This design was run with modified .lib files in place of the original ASAP7 PDK's. Gate delays, capacitances and power were changed (see the excerpt below), so these are not the results of the original ASAP7. The PDK's .lef, .gds and wire RC files are unchanged.

--- config.mk ---
export PLATFORM = asap7
export DESIGN_NAME = uart8_receiver
export DESIGN_NICKNAME = d
export VERILOG_FILES = /design/src/rtl/uart8_receiver.sv
export SDC_FILE = /design/constraint.sdc
export NUM_CORES = 1
export LEC_CHECK = 0
export BC_NLDM_LIB_FILES = /design/modified/asap7sc7p5t_AO_RVT_FF_nldm_211120.lib /design/modified/asap7sc7p5t_INVBUF_RVT_FF_nldm_220122.lib /design/modified/asap7sc7p5t_OA_RVT_FF_nldm_211120.lib /design/modified/asap7sc7p5t_SIMPLE_RVT_FF_nldm_211120.lib /design/modified/asap7sc7p5t_SEQ_RVT_FF_nldm_220123.lib
export BUFFER_PORTS_ARGS = -buffer_cell BUFx2_ASAP7_75t_R
export CORE_MARGIN = 1
export CORE_UTILIZATION = 30
export CORNER = BC
export DETAILED_ROUTE_END_ITERATION = 8
export PLACE_DENSITY_LB_ADDON = 0.1
export SLEW_MARGIN = 0
export SYNTH_ARGS = -nofsm -noshare
export SYNTH_HDL_FRONTEND = slang
export SYNTH_SLANG_ARGS = --single-unit
--- constraint.sdc ---
# times in ps, capacitances in fF
create_clock -name clk -period 190 [get_ports clk]
set_clock_uncertainty 5 [all_clocks]
set_input_delay 19 -clock clk [delete_from_list [all_inputs] [get_ports clk]]
set_output_delay 19 -clock clk [all_outputs]
set_load 3 [all_outputs]
--- src/rtl/uart8_receiver.sv ---
// 8-bit UART receiver: 2-flop line synchroniser, 3-sample majority vote around
// mid-bit, one-cycle done strobe with a framing-error flag.
module uart8_receiver #(
    parameter int OVERSAMPLE = 16
) (
    input  logic       clk,
    input  logic       rst_n,
    input  logic       en,
    input  logic       in,
    output logic       busy,
    output logic       done,
    output logic       err,
    output logic [7:0] out
);
    localparam int CW = $clog2(OVERSAMPLE);
    localparam int M  = OVERSAMPLE / 2;

    localparam logic [CW-1:0] CNT_PRE  = CW'(M - 1);
    localparam logic [CW-1:0] CNT_MID  = CW'(M);
    localparam logic [CW-1:0] CNT_POST = CW'(M + 1);
    localparam logic [CW-1:0] CNT_LAST = CW'(OVERSAMPLE - 1);

    localparam logic [2:0] RESET      = 3'd0;
    localparam logic [2:0] IDLE       = 3'd1;
    localparam logic [2:0] START_BIT  = 3'd2;
    localparam logic [2:0] DATA_BITS  = 3'd3;
    localparam logic [2:0] STOP_BIT   = 3'd4;
    localparam logic [2:0] BREAK_WAIT = 3'd5;

    logic [2:0]    state;
    logic [CW-1:0] cnt;
    logic [2:0]    bit_idx;
    logic [7:0]    shift;
    logic          sync1;
    logic          in_sync;
    logic          samp_a;
    logic          samp_b;
    logic          majority;

    // Synchroniser resets to the idle-high level so reset never looks like a start bit.
    always_ff @(posedge clk or negedge rst_n) begin
        if (!rst_n) begin
            sync1   <= 1'b1;
            in_sync <= 1'b1;
        end else begin
            sync1   <= in;
            in_sync <= sync1;
        end
    end

    always_ff @(posedge clk or negedge rst_n) begin
        if (!rst_n) begin
            samp_a <= 1'b0;
            samp_b <= 1'b0;
        end else begin
            if (cnt == CNT_PRE) samp_a <= in_sync;
            if (cnt == CNT_MID) samp_b <= in_sync;
        end
    end

    // Third vote is the live synchronised sample taken at cnt = M+1.
    assign majority = (samp_a & samp_b) | (samp_a & in_sync) | (samp_b & in_sync);

    always_ff @(posedge clk or negedge rst_n) begin
        if (!rst_n) begin
            state   <= RESET;
            busy    <= 1'b0;
            done    <= 1'b0;
            err     <= 1'b0;
            out     <= 8'h00;
            cnt     <= '0;
            bit_idx <= 3'd0;
            shift   <= 8'h00;
        end else begin
            done <= 1'b0;
            if (state != RESET && !en) begin
                state <= RESET;
            end else begin
                case (state)
                    RESET: begin
                        busy    <= 1'b0;
                        err     <= 1'b0;
                        cnt     <= '0;
                        bit_idx <= 3'd0;
                        if (en) state <= IDLE;
                    end
                    IDLE: begin
                        if (!in_sync) begin
                            state <= START_BIT;
                            cnt   <= '0;
                            busy  <= 1'b1;
                        end
                    end
                    START_BIT: begin
                        if (cnt == CNT_POST && majority) begin
                            state <= IDLE;
                            busy  <= 1'b0;
                        end else if (cnt == CNT_LAST) begin
                            state   <= DATA_BITS;
                            cnt     <= '0;
                            bit_idx <= 3'd0;
                        end else begin
                            cnt <= cnt + 1'b1;
                        end
                    end
                    DATA_BITS: begin
                        if (cnt == CNT_POST) shift[bit_idx] <= majority;
                        if (cnt == CNT_LAST) begin
                            cnt     <= '0;
                            bit_idx <= bit_idx + 3'd1;
                            if (bit_idx == 3'd7) state <= STOP_BIT;
                        end else begin
                            cnt <= cnt + 1'b1;
                        end
                    end
                    STOP_BIT: begin
                        // Leave at mid stop bit so a fast transmitter's next start edge is not missed.
                        if (cnt == CNT_POST) begin
                            out   <= shift;
                            done  <= 1'b1;
                            busy  <= 1'b0;
                            err   <= ~majority;
                            state <= majority ? IDLE : BREAK_WAIT;
                        end else begin
                            cnt <= cnt + 1'b1;
                        end
                    end
                    BREAK_WAIT: begin
                        if (in_sync) state <= IDLE;
                    end
                    default: state <= RESET;
                endcase
            end
        end
    end
endmodule

--- asap7_excerpts/config.mk ---
# Some lines of asap7/config.mk
# The design's config.mk overrides what is set with ?=.
export DONT_USE_CELLS          = *x1p*_ASAP7* *xp*_ASAP7*
export DONT_USE_CELLS          += SDF* ICG*
export IO_PLACER_H             ?= M4
export IO_PLACER_V             ?= M5
export PLACE_DENSITY ?= 0.60
export MIN_ROUTING_LAYER       ?= M2
export MIN_CLK_ROUTING_LAYER   ?= M4
export MAX_ROUTING_LAYER       ?= M7
--- asap7_excerpts/tech.lef ---
# Some lines of asap7/lef/asap7_tech_1x_201209.lef
LAYER M2
  TYPE ROUTING ;
  DIRECTION HORIZONTAL ;
  WIDTH 0.018 ;
  PITCH 0.045 0.036 ;
END M2
LAYER M3
  TYPE ROUTING ;
  DIRECTION VERTICAL ;
  PITCH 0.036 ;
  WIDTH 0.018 ;
END M3
LAYER M4
  TYPE ROUTING ;
  DIRECTION HORIZONTAL ;
  PITCH 0.048 ;
  WIDTH 0.024 ;
END M4
LAYER M5
  TYPE ROUTING ;
  DIRECTION VERTICAL ;
  PITCH 0.048 ;
  WIDTH 0.024 ;
END M5
LAYER M6
  TYPE ROUTING ;
  DIRECTION HORIZONTAL ;
  PITCH 0.064 ;
  WIDTH 0.032 ;
END M6
LAYER M7
  TYPE ROUTING ;
  DIRECTION VERTICAL ;
  PITCH 0.064 ;
  WIDTH 0.032 ;
  TYPE ROUTING ;
  DIRECTION VERTICAL ;
END M7
# Some lines of asap7/lef/asap7sc7p5t_28_R_1x_220121a.lef
SITE asap7sc7p5t
  CLASS CORE ;
  SIZE 0.054 BY 0.270 ;
END asap7sc7p5t
--- asap7_excerpts/setRC.tcl ---
# Some lines of asap7/setRC.tcl
# Resistance in kohm and capacitance in fF, per um of wire. Final timing uses extracted values instead.
set_layer_rc -layer M2 -resistance 4.62311E-02 -capacitance 1.84542E-01
set_layer_rc -layer M3 -resistance 3.63251E-02 -capacitance 1.53955E-01
set_layer_rc -layer M4 -resistance 2.03083E-02 -capacitance 1.89434E-01
set_layer_rc -layer M5 -resistance 1.93005E-02 -capacitance 1.71593E-01
set_layer_rc -layer M6 -resistance 1.18619E-02 -capacitance 1.76146E-01
set_layer_rc -layer M7 -resistance 1.25311E-02 -capacitance 1.47030E-01
set_wire_rc -signal -resistance 3.23151E-02 -capacitance 1.73323E-01
set_wire_rc -clock -resistance 5.13971E-02 -capacitance 1.44549E-01
--- asap7_excerpts/modified/cells.lib ---
/* modified .lib: these are not the original PDK's values */
/* An excerpt, not the whole library; the values are the modified ones that the flow read. Cells:
   for some kinds of gate, the type with the most total area after synthesis of run 1. Some cells of
   the worst setup path after layout of run 1 are included. Delay tables are given for some arcs of
   that path, cut to the rows and columns near its slews and loads. Of an arc's conditions, only
   those that set its delay on the path are kept. Further tables are examples, with their first few
   index points only. All files have the units and conditions of the first. Everything else is left
   out. */
/* /design/modified/asap7sc7p5t_AO_RVT_FF_nldm_211120.lib (modified) */
library (asap7sc7p5t_AO_RVT_FF_nldm_211120) {
  delay_model : table_lookup;
  capacitive_load_unit (1,ff);
  leakage_power_unit : "1pW";
  time_unit : "1ps";
  voltage_unit : "1V";
  input_threshold_pct_fall : 50;
  input_threshold_pct_rise : 50;
  nom_voltage : 0.77;
  output_threshold_pct_fall : 50;
  output_threshold_pct_rise : 50;
  slew_lower_threshold_pct_fall : 10;
  slew_lower_threshold_pct_rise : 10;
  slew_upper_threshold_pct_fall : 90;
  slew_upper_threshold_pct_rise : 90;
  lu_table_template (delay_template_7x7_x1) {
    variable_1 : input_net_transition;
    variable_2 : total_output_net_capacitance;
  }
  cell (AO21x1_ASAP7_75t_R) {
    area : 0.08748;
    leakage_power () {
      value : 45.1083;
    }
    pin (Y) {
      direction : output;
      function : "(A1 * A2) + (B)";
    }
    pin (A1) {
      direction : input;
      capacitance : 0.706809;
    }
    pin (A2) {
      direction : input;
      capacitance : 0.722957;
    }
    pin (B) {
      direction : input;
      capacitance : 0.723288;
    }
  }
  cell (AOI21x1_ASAP7_75t_R) {
    area : 0.11664;
    pin (Y) {
      direction : output;
      function : "(!A1 * !B) + (!A2 * !B)";
      timing () {
        related_pin : "B";
        timing_sense : negative_unate;
        timing_type : combinational;
        when : "(A1 * !A2)";
        cell_fall (delay_template_7x7_x1) {
          index_1 ("5, 10, 20");
          index_2 ("0.72, 1.44");
          values ( \
            "3.32986, 4.19491", \
            "4.15273, 5.19811", \
            "5.23328, 6.58784" \
          );
        }
      }
    }
    pin (A1) {
      direction : input;
      capacitance : 1.41336;
    }
    pin (A2) {
      direction : input;
      capacitance : 1.24234;
    }
    pin (B) {
      direction : input;
      capacitance : 1.41545;
    }
  }
}
/* /design/modified/asap7sc7p5t_INVBUF_RVT_FF_nldm_220122.lib (modified) */
library (asap7sc7p5t_INVBUF_RVT_FF_nldm_211120) {
  lu_table_template (delay_template_7x7_x1) {
    variable_1 : input_net_transition;
    variable_2 : total_output_net_capacitance;
  }
  cell (BUFx2_ASAP7_75t_R) {
    area : 0.0729;
    leakage_power () {
      value : 55.6663;
    }
    pin (Y) {
      direction : output;
      function : "A";
      timing () {
        related_pin : "A";
        timing_sense : positive_unate;
        timing_type : combinational;
        cell_rise (delay_template_7x7_x1) {
          index_1 ("5, 10");
          index_2 ("1.44, 2.88, 5.76");
          values ( \
            "10.3947, 12.2681, 15.59", \
            "11.6438, 13.5123, 16.8363" \
          );
        }
      }
    }
    pin (A) {
      direction : input;
      capacitance : 0.773236;
    }
  }
  cell (INVx1_ASAP7_75t_R) {
    area : 0.04374;
    leakage_power () {
      value : 15.3296;
    }
    pin (Y) {
      direction : output;
      function : "!A";
    }
    pin (A) {
      direction : input;
      capacitance : 0.923017;
    }
  }
  cell (INVx4_ASAP7_75t_R) {
    area : 0.08748;
    pin (Y) {
      direction : output;
      function : "!A";
      timing () {
        related_pin : "A";
        timing_sense : negative_unate;
        timing_type : combinational;
        cell_rise (delay_template_7x7_x1) {
          index_1 ("40, 80, 160");
          index_2 ("2.88, 5.76");
          values ( \
            "9.42497, 12.7849", \
            "12.6324, 17.221", \
            "17.406, 23.3989" \
          );
        }
      }
    }
    pin (A) {
      direction : input;
      capacitance : 3.50096;
    }
  }
}
/* /design/modified/asap7sc7p5t_OA_RVT_FF_nldm_211120.lib (modified) */
library (asap7sc7p5t_OA_RVT_FF_nldm_211120) {
  lu_table_template (delay_template_7x7_x1) {
    variable_1 : input_net_transition;
    variable_2 : total_output_net_capacitance;
  }
  power_lut_template (power_template_7x7_x1) {
    variable_1 : input_transition_time;
    variable_2 : total_output_net_capacitance;
  }
  cell (OA21x2_ASAP7_75t_R) {
    area : 0.10206;
    leakage_power () {
      value : 60.3804;
    }
    pin (Y) {
      direction : output;
      function : "(A1 * B) + (A2 * B)";
      timing () {
        related_pin : "A1";
        timing_sense : positive_unate;
        timing_type : combinational;
        cell_rise (delay_template_7x7_x1) {
          index_1 ("5, 10");
          index_2 ("1.44, 2.88, 5.76");
          values ( \
            "12.3085, 14.3, 17.7112", \
            "13.4586, 15.4506, 18.8592" \
          );
        }
      }
      internal_power () {
        related_pin : "B";
        when : "(!A1 * A2)";
        rise_power (power_template_7x7_x1) {
          index_1 ("5, 10, 20");
          index_2 ("1.44, 2.88");
          values ( \
            "0.19899, 0.208199", \
            "0.193583, 0.202181", \
            "0.189224, 0.195377" \
          );
        }
      }
    }
    pin (A1) {
      direction : input;
      capacitance : 0.630724;
    }
    pin (A2) {
      direction : input;
      capacitance : 0.66146;
    }
    pin (B) {
      direction : input;
      capacitance : 0.649047;
    }
  }
}
/* /design/modified/asap7sc7p5t_SIMPLE_RVT_FF_nldm_211120.lib (modified) */
library (asap7sc7p5t_SIMPLE_RVT_FF_nldm_250407) {
  lu_table_template (delay_template_7x7) {
    variable_1 : input_net_transition;
    variable_2 : total_output_net_capacitance;
  }
  power_lut_template (power_template_7x7) {
    variable_1 : input_transition_time;
    variable_2 : total_output_net_capacitance;
  }
  cell (AND3x1_ASAP7_75t_R) {
    area : 0.08748;
    cell_leakage_power : 39.3342;
    leakage_power () {
      value : 39.3342;
    }
    pin (Y) {
      direction : output;
      function : "(A * B * C)";
    }
    pin (A) {
      direction : input;
      capacitance : 0.744787;
    }
    pin (B) {
      direction : input;
      capacitance : 0.69819;
    }
    pin (C) {
      direction : input;
      capacitance : 0.735775;
    }
  }
  cell (AND4x1_ASAP7_75t_R) {
    area : 0.10206;
    pin (Y) {
      direction : output;
      function : "(A * B * C * D)";
      timing () {
        related_pin : "D";
        timing_sense : positive_unate;
        timing_type : combinational;
        cell_rise (delay_template_7x7) {
          index_1 ("10, 20, 40, 80");
          index_2 ("0.72, 1.44, 2.88");
          values ( \
            "23.9086, 27.0238, 32.2466", \
            "25.0319, 28.1466, 33.3655", \
            "26.5829, 29.7747, 35.0796", \
            "28.8892, 32.1463, 37.5386" \
          );
        }
      }
    }
    pin (A) {
      direction : input;
      capacitance : 0.749653;
    }
    pin (B) {
      direction : input;
      capacitance : 0.699799;
    }
    pin (C) {
      direction : input;
      capacitance : 0.697807;
    }
    pin (D) {
      direction : input;
      capacitance : 0.718264;
    }
  }
  cell (MAJx2_ASAP7_75t_R) {
    area : 0.13122;
    cell_leakage_power : 105.906;
    leakage_power () {
      value : 105.906;
    }
    pin (Y) {
      direction : output;
      function : "(A * B) + (A * C) + (B * C)";
      timing () {
        related_pin : "A";
        timing_sense : positive_unate;
        timing_type : combinational;
        cell_rise (delay_template_7x7) {
          index_1 ("5, 10");
          index_2 ("1.44, 2.88, 5.76");
          values ( \
            "12.2244, 14.1157, 17.3512", \
            "13.2869, 15.1752, 18.4028" \
          );
        }
      }
    }
    pin (A) {
      direction : input;
      capacitance : 0.785506;
    }
    pin (B) {
      direction : input;
      capacitance : 1.48833;
    }
    pin (C) {
      direction : input;
      capacitance : 1.2817;
    }
  }
  cell (NAND2x1_ASAP7_75t_R) {
    area : 0.08748;
    cell_leakage_power : 40.1625;
    leakage_power () {
      value : 40.1625;
    }
    pin (Y) {
      direction : output;
      function : "(!A) + (!B)";
      timing () {
        related_pin : "A";
        timing_sense : negative_unate;
        timing_type : combinational;
        cell_rise (delay_template_7x7) {
          index_1 ("5, 10, 20");
          index_2 ("0.72, 1.44, 2.88");
          values ( \
            "4.96316, 6.24461, 8.73555", \
            "6.01215, 7.30125, 9.80915", \
            "7.86835, 9.40218, 12.009" \
          );
        }
      }
      internal_power () {
        related_pin : "B";
        rise_power (power_template_7x7) {
          index_1 ("5, 10, 20");
          index_2 ("0.72, 1.44, 2.88");
          values ( \
            "0.246042, 0.269004, 0.290013", \
            "0.224405, 0.244327, 0.267498", \
            "0.216756, 0.228674, 0.244662" \
          );
        }
      }
    }
    pin (A) {
      direction : input;
      capacitance : 1.28399;
    }
    pin (B) {
      direction : input;
      capacitance : 1.28585;
    }
  }
  cell (NOR2x1_ASAP7_75t_R) {
    area : 0.08748;
    cell_leakage_power : 20.6428;
    leakage_power () {
      value : 20.6428;
    }
    pin (Y) {
      direction : output;
      function : "(!A * !B)";
      timing () {
        related_pin : "A";
        timing_sense : negative_unate;
        timing_type : combinational;
        cell_rise (delay_template_7x7) {
          index_1 ("5, 10, 20");
          index_2 ("0.72, 1.44, 2.88");
          values ( \
            "4.73646, 6.05516, 8.63438", \
            "5.58723, 6.94802, 9.54015", \
            "6.68329, 8.30574, 11.186" \
          );
        }
      }
    }
    pin (A) {
      direction : input;
      capacitance : 1.05676;
    }
    pin (B) {
      direction : input;
      capacitance : 1.07106;
    }
  }
  cell (OR3x1_ASAP7_75t_R) {
    area : 0.08748;
    cell_leakage_power : 34.9472;
    leakage_power () {
      value : 34.9472;
    }
    pin (Y) {
      direction : output;
      function : "(A) + (B) + (C)";
      timing () {
        related_pin : "A";
        timing_sense : positive_unate;
        timing_type : combinational;
        cell_rise (delay_template_7x7) {
          index_1 ("5, 10");
          index_2 ("0.72, 1.44, 2.88");
          values ( \
            "8.58756, 10.3768, 13.7306", \
            "9.79729, 11.5888, 14.949" \
          );
        }
      }
    }
    pin (A) {
      direction : input;
      capacitance : 0.790971;
    }
    pin (B) {
      direction : input;
      capacitance : 0.741956;
    }
    pin (C) {
      direction : input;
      capacitance : 0.781984;
    }
  }
  cell (TIEHIx1_ASAP7_75t_R) {
    area : 0.04374;
    cell_leakage_power : 0.432423;
    leakage_power () {
      value : 0.432423;
    }
    pin (H) {
      direction : output;
      function : "1";
    }
  }
  cell (XOR2x2_ASAP7_75t_R) {
    area : 0.16038;
    cell_leakage_power : 111.981;
    leakage_power () {
      value : 111.981;
    }
    pin (Y) {
      direction : output;
      function : "(A * !B) + (!A * B)";
      timing () {
        related_pin : "A";
        timing_sense : non_unate;
        timing_type : combinational;
        cell_rise (delay_template_7x7) {
          index_1 ("5, 10");
          index_2 ("1.44, 2.88");
          values ( \
            "21.3585, 23.7489", \
            "22.7152, 25.1094" \
          );
        }
      }
    }
    pin (A) {
      direction : input;
      capacitance : 1.48378;
    }
    pin (B) {
      direction : input;
      capacitance : 1.61179;
    }
  }
}
/* /design/modified/asap7sc7p5t_SEQ_RVT_FF_nldm_220123.lib (modified) */
library (asap7sc7p5t_SEQ_RVT_FF_nldm_220123) {
  lu_table_template (delay_template_7x7) {
    variable_1 : input_net_transition;
    variable_2 : total_output_net_capacitance;
  }
  power_lut_template (passive_power_template_7x1) {
    variable_1 : input_transition_time;
  }
  cell (DFFASRHQNx1_ASAP7_75t_R) {
    area : 0.37908;
    leakage_power () {
      value : 106.776;
    }
    pin (QN) {
      direction : output;
      function : "IQN";
      timing () {
        related_pin : "CLK";
        timing_sense : non_unate;
        timing_type : rising_edge;
        cell_fall (delay_template_7x7) {
          index_1 ("20, 40");
          index_2 ("5.76, 11.52, 23.04");
          values ( \
            "37.0453, 46.5201, 63.4193", \
            "39.574, 49.0546, 65.9745" \
          );
        }
      }
    }
    pin (CLK) {
      direction : input;
      capacitance : 0.704413;
      internal_power () {
        when : "(!D * !RESETN * !SETN * !QN)";
        rise_power (passive_power_template_7x1) {
          index_1 ("5, 10, 20");
          values ( \
            "0.190665, 0.187906, 0.185234" \
          );
        }
      }
    }
    pin (D) {
      direction : input;
      capacitance : 0.872801;
    }
    pin (RESETN) {
      direction : input;
      capacitance : 1.12407;
    }
    pin (SETN) {
      direction : input;
      capacitance : 1.63024;
    }
    ff (IQN,IQNN) {
      clear : "!SETN";
      clocked_on : "CLK";
      next_state : "!D";
      preset : "!RESETN";
    }
  }
}
The following results are with the modified .lib, not the original.
* Word level (Yosys, flattened, before mapping)
Index checks and enable logic that the tools add are counted. W data, S select, Z words.
Word-level totals: flip-flop bits (word level) 33, output and inout port bits 11
Operators by class: $add $sub $neg 2, magnitude comparators 2, equality and inequality tests 24, muxes and demuxes 32, bitwise operators 7, reduce and logical (&&, ||, !) cells 17
Operator list (number):
- $mux W3 | 13
- $pmux W4 S5 | 1
- $ne A3 B3 Y1 const B | 6
- $pmux W3 S6 | 1
- $mux W4 | 4
- $reduce_and A5 Y1 | 3
- $ne A2 B2 Y1 const B | 7
- $eq A4 B4 Y1 const B | 3
- $eq A3 B3 Y1 const B | 3
- $pmux W3 S3 | 1
- $reduce_and A3 Y1 | 3
- $bwmux W8 | 1
- $mux W1 | 8
- $reduce_and A7 Y1 | 1
- $eq A3 B2 Y1 const B | 2
- $reduce_bool A3 Y1 | 2
- $reduce_bool A5 Y1 | 1
- $add A4 B1 Y4 const B | 1
- $eq A4 B3 Y1 const B | 1
- $lt A3 B4 Y1 const B | 1
- $ne A4 B4 Y1 const B | 1
- $pmux W1 S4 | 1
- $reduce_bool A4 Y1 | 1
- $add A3 B1 Y3 const B | 1
- 11 further kinds | 17

* Logic depth before layout (Yosys ltp)
Gate-level depths: netlist of run 1.
depth in word-level cells 7, mapped depth 8, mapped depth without buffers 5

* Worst setup path after synthesis of run 1
Ideal clock, no wire load.
kind reg-to-reg, from register cnt[0], to register out[0], library setup time 8.9 ps, arrival 155.7 ps, data required time 176.1 ps, setup slack 20.4 ps, cell stages (with the launch flop) 7, buffers on the path 2, period minus slack after synthesis 169.6 ps, cell sequence DFFASRHQNx1 INVx4 AND4x2 AND3x1 BUFx3 BUFx3 OA21x2
Between the ends: longest elaborated chain between the ends 2
RTL lines:
- start, declared | line 31 | logic [CW-1:0] cnt;
- start signal, assigned | line 103 | cnt <= cnt + 1'b1;
- start signal, assigned | line 113 | cnt <= cnt + 1'b1;
- start signal, assigned | line 125 | cnt <= cnt + 1'b1;
- $eq A4 B4 Y1 | line 118 | if (cnt == CNT_POST) begin
- $reduce_and A3 Y1 (no source line)
- end signal, assigned | line 119 | out <= shift;
- end, declared | line 13 | output logic [7:0] out
No other way between the ends. A chain may end at the register's enable or synchronous reset.

* Worst setup path in the final report of run 1
from register cnt[0], to register shift[0]
Between the ends: longest elaborated chain between the ends 2
RTL lines:
- $eq A4 B4 Y1 | line 107 | if (cnt == CNT_POST) shift[bit_idx] <= majority;
- $reduce_and A3 Y1 (no source line)
- end signal, assigned by index | line 107
- end, declared | line 33 | logic [7:0] shift;
No other way between the ends.

* Cells and area after synthesis of run 1, for the excerpt's cell types
Cells by type:
- DFFASRHQNx1 | number 33, area of all instances 12.510 sq um
- NAND2x1 | number 24, area of all instances 2.100 sq um
- OA21x2 | number 13, area of all instances 1.327 sq um
- AO21x1 | number 15, area of all instances 1.312 sq um
- INVx1 | number 22, area of all instances 0.962 sq um
- AND3x1 | number 10, area of all instances 0.875 sq um
- AOI21x1 | number 7, area of all instances 0.816 sq um
- NOR2x1 | number 9, area of all instances 0.787 sq um
- AND4x1 | number 7, area of all instances 0.714 sq um
- OR3x1 | number 8, area of all instances 0.700 sq um
- BUFx2 | number 7, area of all instances 0.510 sq um
- XOR2x2 | number 1, area of all instances 0.160 sq um
- MAJx2 | number 1, area of all instances 0.131 sq um
- INVx4 | number 1, area of all instances 0.087 sq um
- TIEHIx1 | number 1, area of all instances 0.044 sq um
- types not in the excerpt (17) | number 41, area of all instances 4.884 sq um
- all cells | number 200, area of all instances 27.921 sq um

* Worst setup path after layout of run 1, arc by arc
Extracted parasitics: loads include the wires, and delays are computed at the effective capacitance, not at the whole load.
Start of the path: kind reg-to-reg, clock arrival at the launching flip-flop 33.8 ps
Arcs:
- DFFASRHQNx1 | arc CLK -> QN, transitions rise -> fall, wire delay to the input 0.0 ps, slew at the input 24.3 ps, fanout 8, load 10.21 fF, arc delay 44.4 ps, arrival at the output 78.2 ps
- INVx4 | arc A -> Y, transitions fall -> rise, wire delay to the input 0.9 ps, slew at the input 40.1 ps, fanout 5, load 5.28 fF, arc delay 12.0 ps, arrival at the output 91.1 ps
- AND4x2 | arc B -> Y, transitions rise -> rise, wire delay to the input 0.6 ps, slew at the input 15.6 ps, fanout 5, load 4.81 fF, arc delay 36.5 ps, arrival at the output 128.2 ps
- AND4x2 | arc C -> Y, transitions rise -> rise, wire delay to the input 0.6 ps, slew at the input 25.3 ps, fanout 6, load 6.42 fF, arc delay 41.3 ps, arrival at the output 170.1 ps
- AND4x1 | arc D -> Y, transitions rise -> rise, wire delay to the input 0.7 ps, slew at the input 30.2 ps, fanout 1, load 1.46 fF, arc delay 29.0 ps, arrival at the output 199.8 ps
- AOI21x1 | arc B -> Y, transitions rise -> fall, wire delay to the input 0.1 ps, slew at the input 16.3 ps, fanout 1, load 0.92 fF, arc delay 5.2 ps, arrival at the output 205.0 ps
At the end point: arrival 205.1 ps, data required time 216.4 ps, setup slack 11.3 ps

The following results are with the modified .lib, not the original.
==> impl_metrics.yaml, run 1 <==
worst_setup_path:
  required_ps: 216
  r2r_start: "cnt[0]"
  cp-start-kind: "flip-flop"
  crit_slowest_cell: "DFFASRHQNx1"
  reg2reg_to: "shift[0]"
  r2r_cells: 5
  worstSetupEndpoint: "shift[0]"
  cp.arrival_ps: 205
  path_cells: "INVx4, AND4x2, AND4x2, AND4x1, AOI21x1"
  worst-r2r-setup-slack_ps: 11
  crit_family: "simple AND/OR/NAND/NOR gates"
  path_buf_inv: 1
  cp_max_fo: 8
  crit_top_cell: "AND4x2"
  startpoint: "cnt[0]"
  max_stage_delay_ps: 44
  cp-end-kind: "flip-flop"
  critical_path_class: "reg -> reg"
  crit_cells: 5
layout:
  drive_above_1_share_pct: 28.3
  fin_cells: 328
  final_cell_mix: "DFFASRHQNx1, TIEHIx1, NAND2x1"
  nFillCells: 457
  stdcell_area_um2: 33.6
  area_growth_pct: 20.4
  fin_nets: 261
  n_antenna_cell: 0
clock_tree:
  cts_setup_buffers: 0
  clock-sinks: 33
  cts_tree: "done"
  clk_latency_ps: 35
  cts_buffers: 5
  htreeDepth: 2
  root_buffer: "BUFx2"
  clk_pin_slew_ps: 28
  clockBufferDepth: 2
power:
  leakagePower_nw: 9.58
  p_per_area_nw_per_um2: 16900
  max-vdd-ir-drop_mv: 3.72
synthesis:
  ys_async_sr_fraction_pct: 100
  yosysTopAreaCell: "DFFASRHQNx1"
  ys_warn_count: 1
  ys_top_cells_by_area: "DFFASRHQNx1, NAND2x1, OA21x2, AO21x1, INVx1"
  syn_area_per_cell_um2: 0.140
  synth_compound_area_share_pct: 21.2
  synth_comb_area_leader: "simple AND/OR/NAND/NOR gates"
  ys.flop_type: "DFFASRHQNx1"
  synth.distinct_cells: 32
  synthCells: 200
  syn-cell-area_um2: 27.9
  ys_ff_latch: 33
  ys_seq_area_share_pct: 44.8
  synthXorXnorAreaFrac_pct: 0.574
  synthDominantCellAreaShare_pct: 44.8
  synth_fa_ha_area_share_pct: 0.470
  synthSimpleGateAreaFrac_pct: 25.8
place:
  placed_cell_area_um2: 32.6
  hpwl_um: 389
  routabilityCongestion: 0.551
  dpl.cell_count: 317
  io_buffers: 14
  dp_slack_ps: 16.0
timing:
  whs_ps: -3.40
  finalSetupViolations: 0
  post-route-period-util_pct: 94.0
  min_period_ps: 179
  layout_setup_ws_ps: 11.3
  setup_tns_ps: 0
  final-max-slew-violation-count: 0
  fmax_mhz: 5600
  grt_setup_unrepaired: "false"
  slew_headroom_pct: 68.2
  worst_slew_pin_slew_ps: 102
  final_hold_viol_count: 6
routing:
  first_pass_iters: 3
  wire_per_inst_um: 1.62
  ant_nets: 0
  drc: 0
  avgViaCountPerCell: 5.85
  drt_iter0_drc: 36
  drt-total-wl_um: 531
  vias: 1920
global_route:
  grt_use_total_pct: 5.15
  first_global_vias: 1823
  grt_max_degree: 27
  grt_pass1_wl_um: 889
  grt_overflow: 0
run_status:
  violations: "hold timing"
  status: "finished, violations left"
floorplan:
  io-pin-count: 15
  start_util_pct: 30.7
  die_area_um2: 136
  std_cell_rows: 35
  die_height_um: 11.6
  coreArea_um2: 90.8
  fp.dieW_um: 11.6
flow_run:
  cap_viol_max_count: 0
min_path:
  holdCritPathClass: "in -> async"
## cells in the mapped netlist, types with 2 or more instances
| master | instances |
|---|---|
| OR5x1 | 2 |
| OA21x2 | 13 |
| OAI21x1 | 3 |
| NAND2x1 | 24 |
| INVx1 | 22 |
| BUFx2 | 7 |
| OAI22x1 | 3 |
| AOI21x1 | 7 |
| OA211x2 | 3 |
| AND2x2 | 7 |
| AO22x1 | 2 |
| AND3x1 | 10 |
| OR4x1 | 5 |
| AND4x1 | 7 |
| BUFx3 | 2 |
| OR3x1 | 8 |
| AND4x2 | 3 |
| DFFASRHQNx1 | 33 |
| AO21x1 | 15 |
| OA22x2 | 3 |
| OR2x2 | 2 |
| NOR2x1 | 9 |
## flip-flops by register name, summed over array words and instances (netlist names)
register	cells
busy	1
samp_a	1
cnt	4
bit_idx	3
shift	8
state	3
out	8
samp_b	1
sync1	1
done	1
in_sync	1
err	1
## routing by layer
| metal | routed length [um] | GRT usage, % |
|---|---|---|
| M3 | 257 | 9.56 |
| M6 | 0 | 0 |
| M7 | 0 | 0 |
| M5 | 10 | 1.68 |
| M4 | 25 | 1.36 |
| M2 | 238 | 12.6 |
## worst reg2reg max path, stage by stage (launching register included)
cell and delay [ps]:
DFFASRHQNx1 44, INVx4 13, AND4x2 37, AND4x2 42
AND4x1 30, AOI21x1 5
## worst min path at each step
stage	startpoint	endpoint	slack, ps
5_1_grt	rst_n	out[7]	1
4_1_cts	rst_n	out[7]	0.7
3_3_place_gp	sync1	in_sync	16
2_1_floorplan	rst_n	in_sync	-2
3_5_place_dp	sync1	in_sync	16
6_report	rst_n	out[7]	-3
## metrics by stage
stage               power (mW)  utilization, %
floorplan                0.346               -
global placement         0.389            35.9
detailed placement       0.387            35.9
CTS                      0.574            37.0
global route             0.597            37.0
finish                   0.570            37.0
## kinds of logic (layout without fill, tap and decap cells)
logic type,after synthesis,in the layout
AO/OA/AOI/OAI,52,52
XOR/XNOR,1,1
buffers and inverters,34,60
AND/OR/NAND/NOR,78,78
flip-flops,33,33
other,1,33
adder cells (fa/ha/maj),1,1
## what timing repair did
item                      CTS  global route
hold endpoints to repair    1             0
gates resized for setup     0             0
hold buffers                3             0
## where the power goes
group	internal [mW]	switching [mW]	total, mW	leakage (nW)
logic	0.0972	0.158	0.255	7.16
clock network	0.0636	0.121	0.185	0.397
registers	0.110	0.0200	0.130	2.02
total	0.271	0.299	0.570	9.58
## layout make-up
type | instances | area [um^2] | area share (%)
repair buffers | 28 | 2.26 | 6.72
tie cells | 33 | 1.44 | 4.29
flip-flops and latches | 33 | 12.5 | 37.2
clock buffers | 8 | 0.831 | 2.47
inverters | 24 | 1.11 | 3.30
well taps | 70 | 2.04 | 6.07
multi-input cells | 132 | 13.4 | 39.9
Power figures use the tool's default switching activity.
==> run 2, diff against run 1 <==
- MAX_ROUTING_LAYER: not set -> M5
The following results are with the modified .lib, not the original.
==> run 2 against run 1 <==
Effect of this change: the flow still finishes with violations (hold timing); combinational power about the same; sequential power about the same; clock power up 4%; global-route usage up 1.4 points; cell area up 0.22%; critical endpoint is now shift[2].
==> impl_metrics.yaml, run 2 (same netlist as run 1, synthesis figures left out) <==
layout:
  fin_nets: 261
  drive_above_1_share_pct: 28.3
  final_cell_mix: "DFFASRHQNx1, TIEHIx1, NAND2x1"
  final_util_pct: 37.1
  reg_top3: "out (8), shift (8), cnt (4)"
  n_antenna_cell: 0
  area_growth_pct: 20.7
worst_setup_path:
  critical_path_class: "reg -> reg"
  required_ps: 217
  cp-end-kind: "flip-flop"
  path_cells: "INVx4, AND4x2, AND4x2, AND4x1, AOI21x1"
  cp_max_fo: 8
  cp.arrival_ps: 205
  crit_family: "simple AND/OR/NAND/NOR gates"
  crit_top_cell: "AND4x2"
  max_stage_delay_ps: 44
  cp-start-kind: "flip-flop"
  path_buf_inv: 1
  crit_slowest_cell: "DFFASRHQNx1"
global_route:
  grt_max_degree: 27
  first_global_vias: 1788
  grt_use_total_pct: 6.52
  grt_pass1_wl_um: 877
  grt_overflow: 0
floorplan:
  coreArea_um2: 90.8
  fp.dieW_um: 11.6
  std_cell_rows: 35
  die_height_um: 11.6
  io-pin-count: 15
  start_util_pct: 30.7
  die_area_um2: 136
routing:
  vias: 1998
  drt-m2-wl_um: 236
  top_layer_used: "M5"
  drt-total-wl_um: 530
  wl_m3_um: 253
  wl_m4_um: 30
  ant_nets: 0
  avgViaCountPerCell: 6.09
  wire_per_inst_um: 1.62
  first_pass_iters: 3
  drt_iter0_drc: 54
  drc: 0
run_status:
  status: "finished, violations left"
  violations: "hold timing"
clock_tree:
  htreeDepth: 2
  cts_setup_buffers: 0
  clock-sinks: 33
  clk_pin_slew_ps: 25
  cts_tree: "done"
  cts_resized: 0
  root_buffer: "BUFx2"
  ctsHoldBuffers: 3
  clockBufferDepth: 2
  cts_buffers: 5
  clk_latency_ps: 34
timing:
  whs_ps: -0.537
  fmax_mhz: 5620
  worst_slew_pin_slew_ps: 98.6
  slew_headroom_pct: 69.2
  final-max-slew-violation-count: 0
  layout_setup_ws_ps: 12.0
  finalSetupViolations: 0
  setup_tns_ps: 0
  final_hold_viol_count: 1
  grt_setup_unrepaired: "false"
  post-route-period-util_pct: 93.7
  min_period_ps: 178
min_path:
  holdCritPathClass: "in -> async"
flow_run:
  cap_viol_max_count: 0
power:
  swShare_pct: 51.2
  p_per_area_nw_per_um2: 17100
  intPower_mw: 0.282
  leakagePower_nw: 9.64
  power_switching_mw: 0.296
  combPwrFrac_pct: 44.2
  p_clk_share_pct: 33.3
  pwr-share-seq_pct: 22.5
  max-vdd-ir-drop_mv: 4.23
place:
  hpwl_um: 387
  routabilityCongestion: 0.564
  dp_slack_ps: 16.1
  io_buffers: 14
==> run 2: changes by cell type in the layout (fill, tap and decap cells not counted) <==
cell    before  now
BUFx12       1    2
BUFx2       22   23
BUFx4f       2    0
==> run 2: metal layers <==
metal	vias up	global-route usage [%]
M7	-	-
M6	0	-
M5	0	1.25
M4	13	1.71
M3	73	9.31
M2	1145	12.2
M1	767	-
==> run 2: layout make-up <==
class | count | area [um^2]
fillers | 466 | 57.1
tie cells | 33 | 1.44
well taps | 70 | 2.04
flip-flops and latches | 33 | 12.5
multi-input cells | 132 | 13.4
clock buffers | 8 | 0.904
repair buffers | 28 | 2.26
inverters | 24 | 1.11
==> run 2: worst paths after layout <==
path / startpoint / end / slack [ps] / cells after the start
max in group asynchronous: rst_n / bit_idx[2] / 133 / 2
min: rst_n / out[7] / -0.5 / 1
max reg2reg: cnt[0] / shift[2] / 12 / 5
max: cnt[0] / shift[2] / 12 / 5
min in group clk: en / done / 8 / 2
min reg2reg: sync1 / in_sync / 16 / 1
==> run 2: through the flow <==
| step | cells | instance area (um^2) | total power, mW |
|---|---|---|---|
| 2_1_floorplan | 232 | 29.3 | 0.346 |
| 3_3_place_gp | 317 | 32.6 | 0.389 |
| 3_5_place_dp | 317 | 32.6 | 0.387 |
| 4_1_cts | 328 | 33.7 | 0.583 |
| 5_1_grt | 328 | 33.7 | 0.606 |
| 6_report | 328 | 33.7 | 0.578 |
==> run 2: power groups by stage <==
stage	clock, mW	sequential, mW	combinational, mW
detailed placement	0	0.133	0.254
CTS	0.198	0.130	0.255
global route	0.206	0.131	0.268
global placement	0	0.133	0.256
finish	0.192	0.130	0.255
floorplan	0	0.131	0.215
==> run 3, diff against run 2 <==
- ABC_AREA: not set -> 1
The following results are with the modified .lib, not the original.
==> run 3 against run 2 <==
Effect of this change: the flow now finishes without violations; setup slack gained 17 ps; synthesized area grew 13%; power grew 39%; first-iteration DRC count shrank 24%; non-clock buffer count shrank 8; flip-flop and latch count is the same; sequential power grew 46%; count of clock-buffer cells in the layout shrank 2; critical path type unchanged; largest cell class unchanged.
==> impl_metrics.yaml, run 3 <==
run_status:
  status: "complete, no violations"
flow_run:
  cap_viol_max_count: 0
synthesis:
  ys.flop_type: "DFFASRHQNx1"
  synthDominantCellAreaShare_pct: 39.7
  synth.distinct_cells: 25
  syn_area_per_cell_um2: 0.137
  ys_ff_latch: 33
  ys_seq_area_share_pct: 39.7
  synth_fa_ha_area_share_pct: 0.832
  yosysTopAreaCell: "DFFASRHQNx1"
  synthSimpleGateAreaFrac_pct: 33.5
  synth_compound_area_share_pct: 18.5
  ys_async_sr_fraction_pct: 100
  syn-cell-area_um2: 31.5
  ys_warn_count: 1
  yosys-top-cells-count: "NAND2x1, DFFASRHQNx1, NOR2x1, INVx1, AO21x1"
  yosysMostFrequentCell: "NAND2x1"
  synthXorXnorAreaFrac_pct: 0.509
  ys_top_cells_by_area: "DFFASRHQNx1, NAND2x1, NOR2x1, AO21x1, NAND3x1"
  synth_comb_area_leader: "simple AND/OR/NAND/NOR gates"
  synthCells: 231
power:
  leakagePower_nw: 9.66
  p_per_area_nw_per_um2: 21900
  p_total_mw: 0.801
  intPower_mw: 0.285
  p_clk_share_pct: 21.1
  power_switching_mw: 0.516
  max-vdd-ir-drop_mv: 6.59
  combPwrFrac_pct: 55.2
  swShare_pct: 64.5
  pwr-share-seq_pct: 23.7
timing:
  final_hold_viol_count: 0
  post-route-period-util_pct: 85.0
  setup_tns_ps: 0
  slew_headroom_pct: 60.8
  worst_slew_pin_slew_ps: 125
  layout_setup_ws_ps: 28.5
  fmax_mhz: 6190
  whs_ps: 7.83
  min_period_ps: 162
  grt_setup_unrepaired: "false"
  finalSetupViolations: 0
  final-max-slew-violation-count: 0
routing:
  drt-total-wl_um: 532
  drc: 0
  avgViaCountPerCell: 5.52
  drt_iter0_drc: 41
  first_pass_iters: 2
  ant_nets: 0
  vias: 1983
  wire_per_inst_um: 1.48
worst_setup_path:
  reg2reg_to: "shift[2]"
  r2r_start: "cnt[2]"
  cp-start-kind: "flip-flop"
  startpoint: "cnt[2]"
  required_ps: 211
  crit_top_cell: "NAND2x1"
  crit_slowest_cell: "DFFASRHQNx1"
  cp.arrival_ps: 183
  max_stage_delay_ps: 39
  worst-r2r-setup-slack_ps: 28
  cp-end-kind: "flip-flop"
  worstSetupEndpoint: "shift[2]"
  critical_path_class: "reg -> reg"
  path_cells: "INVx1, NOR2x1, NAND2x1, NOR3x2, INVx2, NOR2x2, AO21x1, NAND2x1"
  cp_max_fo: 8
  r2r_cells: 8
global_route:
  grt_use_total_pct: 6.14
  first_global_vias: 1909
  use_m4_pct: 1.47
  grt_util_m3_pct: 9.13
  grt_pass1_wl_um: 917
  grtUsagem2_pct: 11.1
  grt_max_degree: 34
  grt_overflow: 0
  grt.busiest_layer: "M2"
place:
  dpl.cell_count: 347
  dp_slack_ps: 32.7
  hpwl_um: 398
  io_buffers: 14
  routabilityCongestion: 0.557
layout:
  n_antenna_cell: 0
  fin_nets: 288
  area_growth_pct: 16.1
  layout_commonest_cell: "NAND2x1"
  fin_cells: 359
  reg_top3: "out (8), shift (8), cnt (4)"
  final_cell_mix: "NAND2x1, DFFASRHQNx1, TIEHIx1"
  nFillCells: 543
  drive_above_1_share_pct: 18.2
floorplan:
  fp.dieW_um: 12.3
  io-pin-count: 15
  die_area_um2: 150
  coreArea_um2: 102
  start_util_pct: 30.9
  std_cell_rows: 37
  die_height_um: 12.3
clock_tree:
  clk_pin_slew_ps: 27
  clk_latency_ps: 35
  cts_tree: "done"
  clock-sinks: 33
  htreeDepth: 2
  cts_buffers: 5
  clockBufferDepth: 2
  root_buffer: "BUFx2"
min_path:
  holdCritPathClass: "in -> async"
==> run 3: cell count changes in the layout (fill, tap and decap cells not counted), sizes merged, moves of 8 or more <==
cell,delta
AND4,-10
AO21,+13
BUF,-10
INV,+12
NAND2,+20
NAND3,+11
NOR2,+24
OA21,-8
OR3,-8
==> run 3: how the worst min path moves through the flow <==
stage | start | end | slack [ps] | cells after the start
2_1_floorplan | rst_n | in_sync | -2 | 0
5_1_grt | in | sync1 | 6 | 4
6_report | rst_n | out[1] | 8 | 1
4_1_cts | en | state[0] | 0.1 | 3
3_5_place_dp | sync1 | in_sync | 16 | 1
3_3_place_gp | sync1 | in_sync | 16 | 1
==> run 3: through the flow <==
stage	util, %	area (um^2)
after global routing	35.9	36.6
after CTS	35.8	36.5
after detailed placement	35.0	35.7
after floorplan	-	32.9
final	35.9	36.6
after global placement	35.0	35.7
==> run 3: repair_timing <==
action / 4_1_cts / 5_1_grt
hold endpoints to repair: 1 / 2
hold buffers: 3 / 1
setup buffers: 0 / 0
gates resized for setup: 0 / 0
==> run 3: layout make-up <==
class | count | area, um^2 | area share [%]
Multi-Input combinational cell | 157 | 16.8 | 46.0
Clock inverter | 2 | 0.160 | 0.438
Tie cell | 33 | 1.44 | 3.94
Clock buffer | 6 | 0.481 | 1.31
Timing Repair Buffer | 20 | 1.49 | 4.06
Sequential cell | 33 | 12.5 | 34.2
Inverter | 34 | 1.55 | 4.22
Tap cell | 74 | 2.16 | 5.89
==> run 3: logic make-up (layout without fill, tap and decap cells) <==
group / Yosys count / count (layout)
DFF: 33 / 33
xor gates and xnor gates: 1 / 1
AOI/OAI and AO/OA: 54 / 54
and+or+nand+nor: 100 / 100
other: 1 / 33
buffers and inverters: 40 / 62
adders and majority gates: 2 / 2
==> run 3: routing by layer <==
layer | up-vias | wire (um)
M4 | 13 | 21
M3 | 34 | 252
M6 | 0 | 0
M2 | 1131 | 245
M7 | - | 0
M5 | 0 | 12
M1 | 805 | -
==> run 3: power groups by stage <==
stage | logic [mW] | clock network, mW | registers [mW]
after floorplan | 0.437 | 0 | 0.157
after global placement | 0.444 | 0 | 0.194
after detailed placement | 0.444 | 0 | 0.195
after CTS | 0.446 | 0.175 | 0.191
after global routing | 0.468 | 0.183 | 0.195
final | 0.442 | 0.169 | 0.190
==> run 3: critical path: cells and delay by family (launching register included) <==
kind / cells / cell delay [ps]
buffers and inverters: 2 / 21
AND/OR/NAND/NOR: 5 / 68
flip-flops: 1 / 39
AO/OA/AOI/OAI: 1 / 14
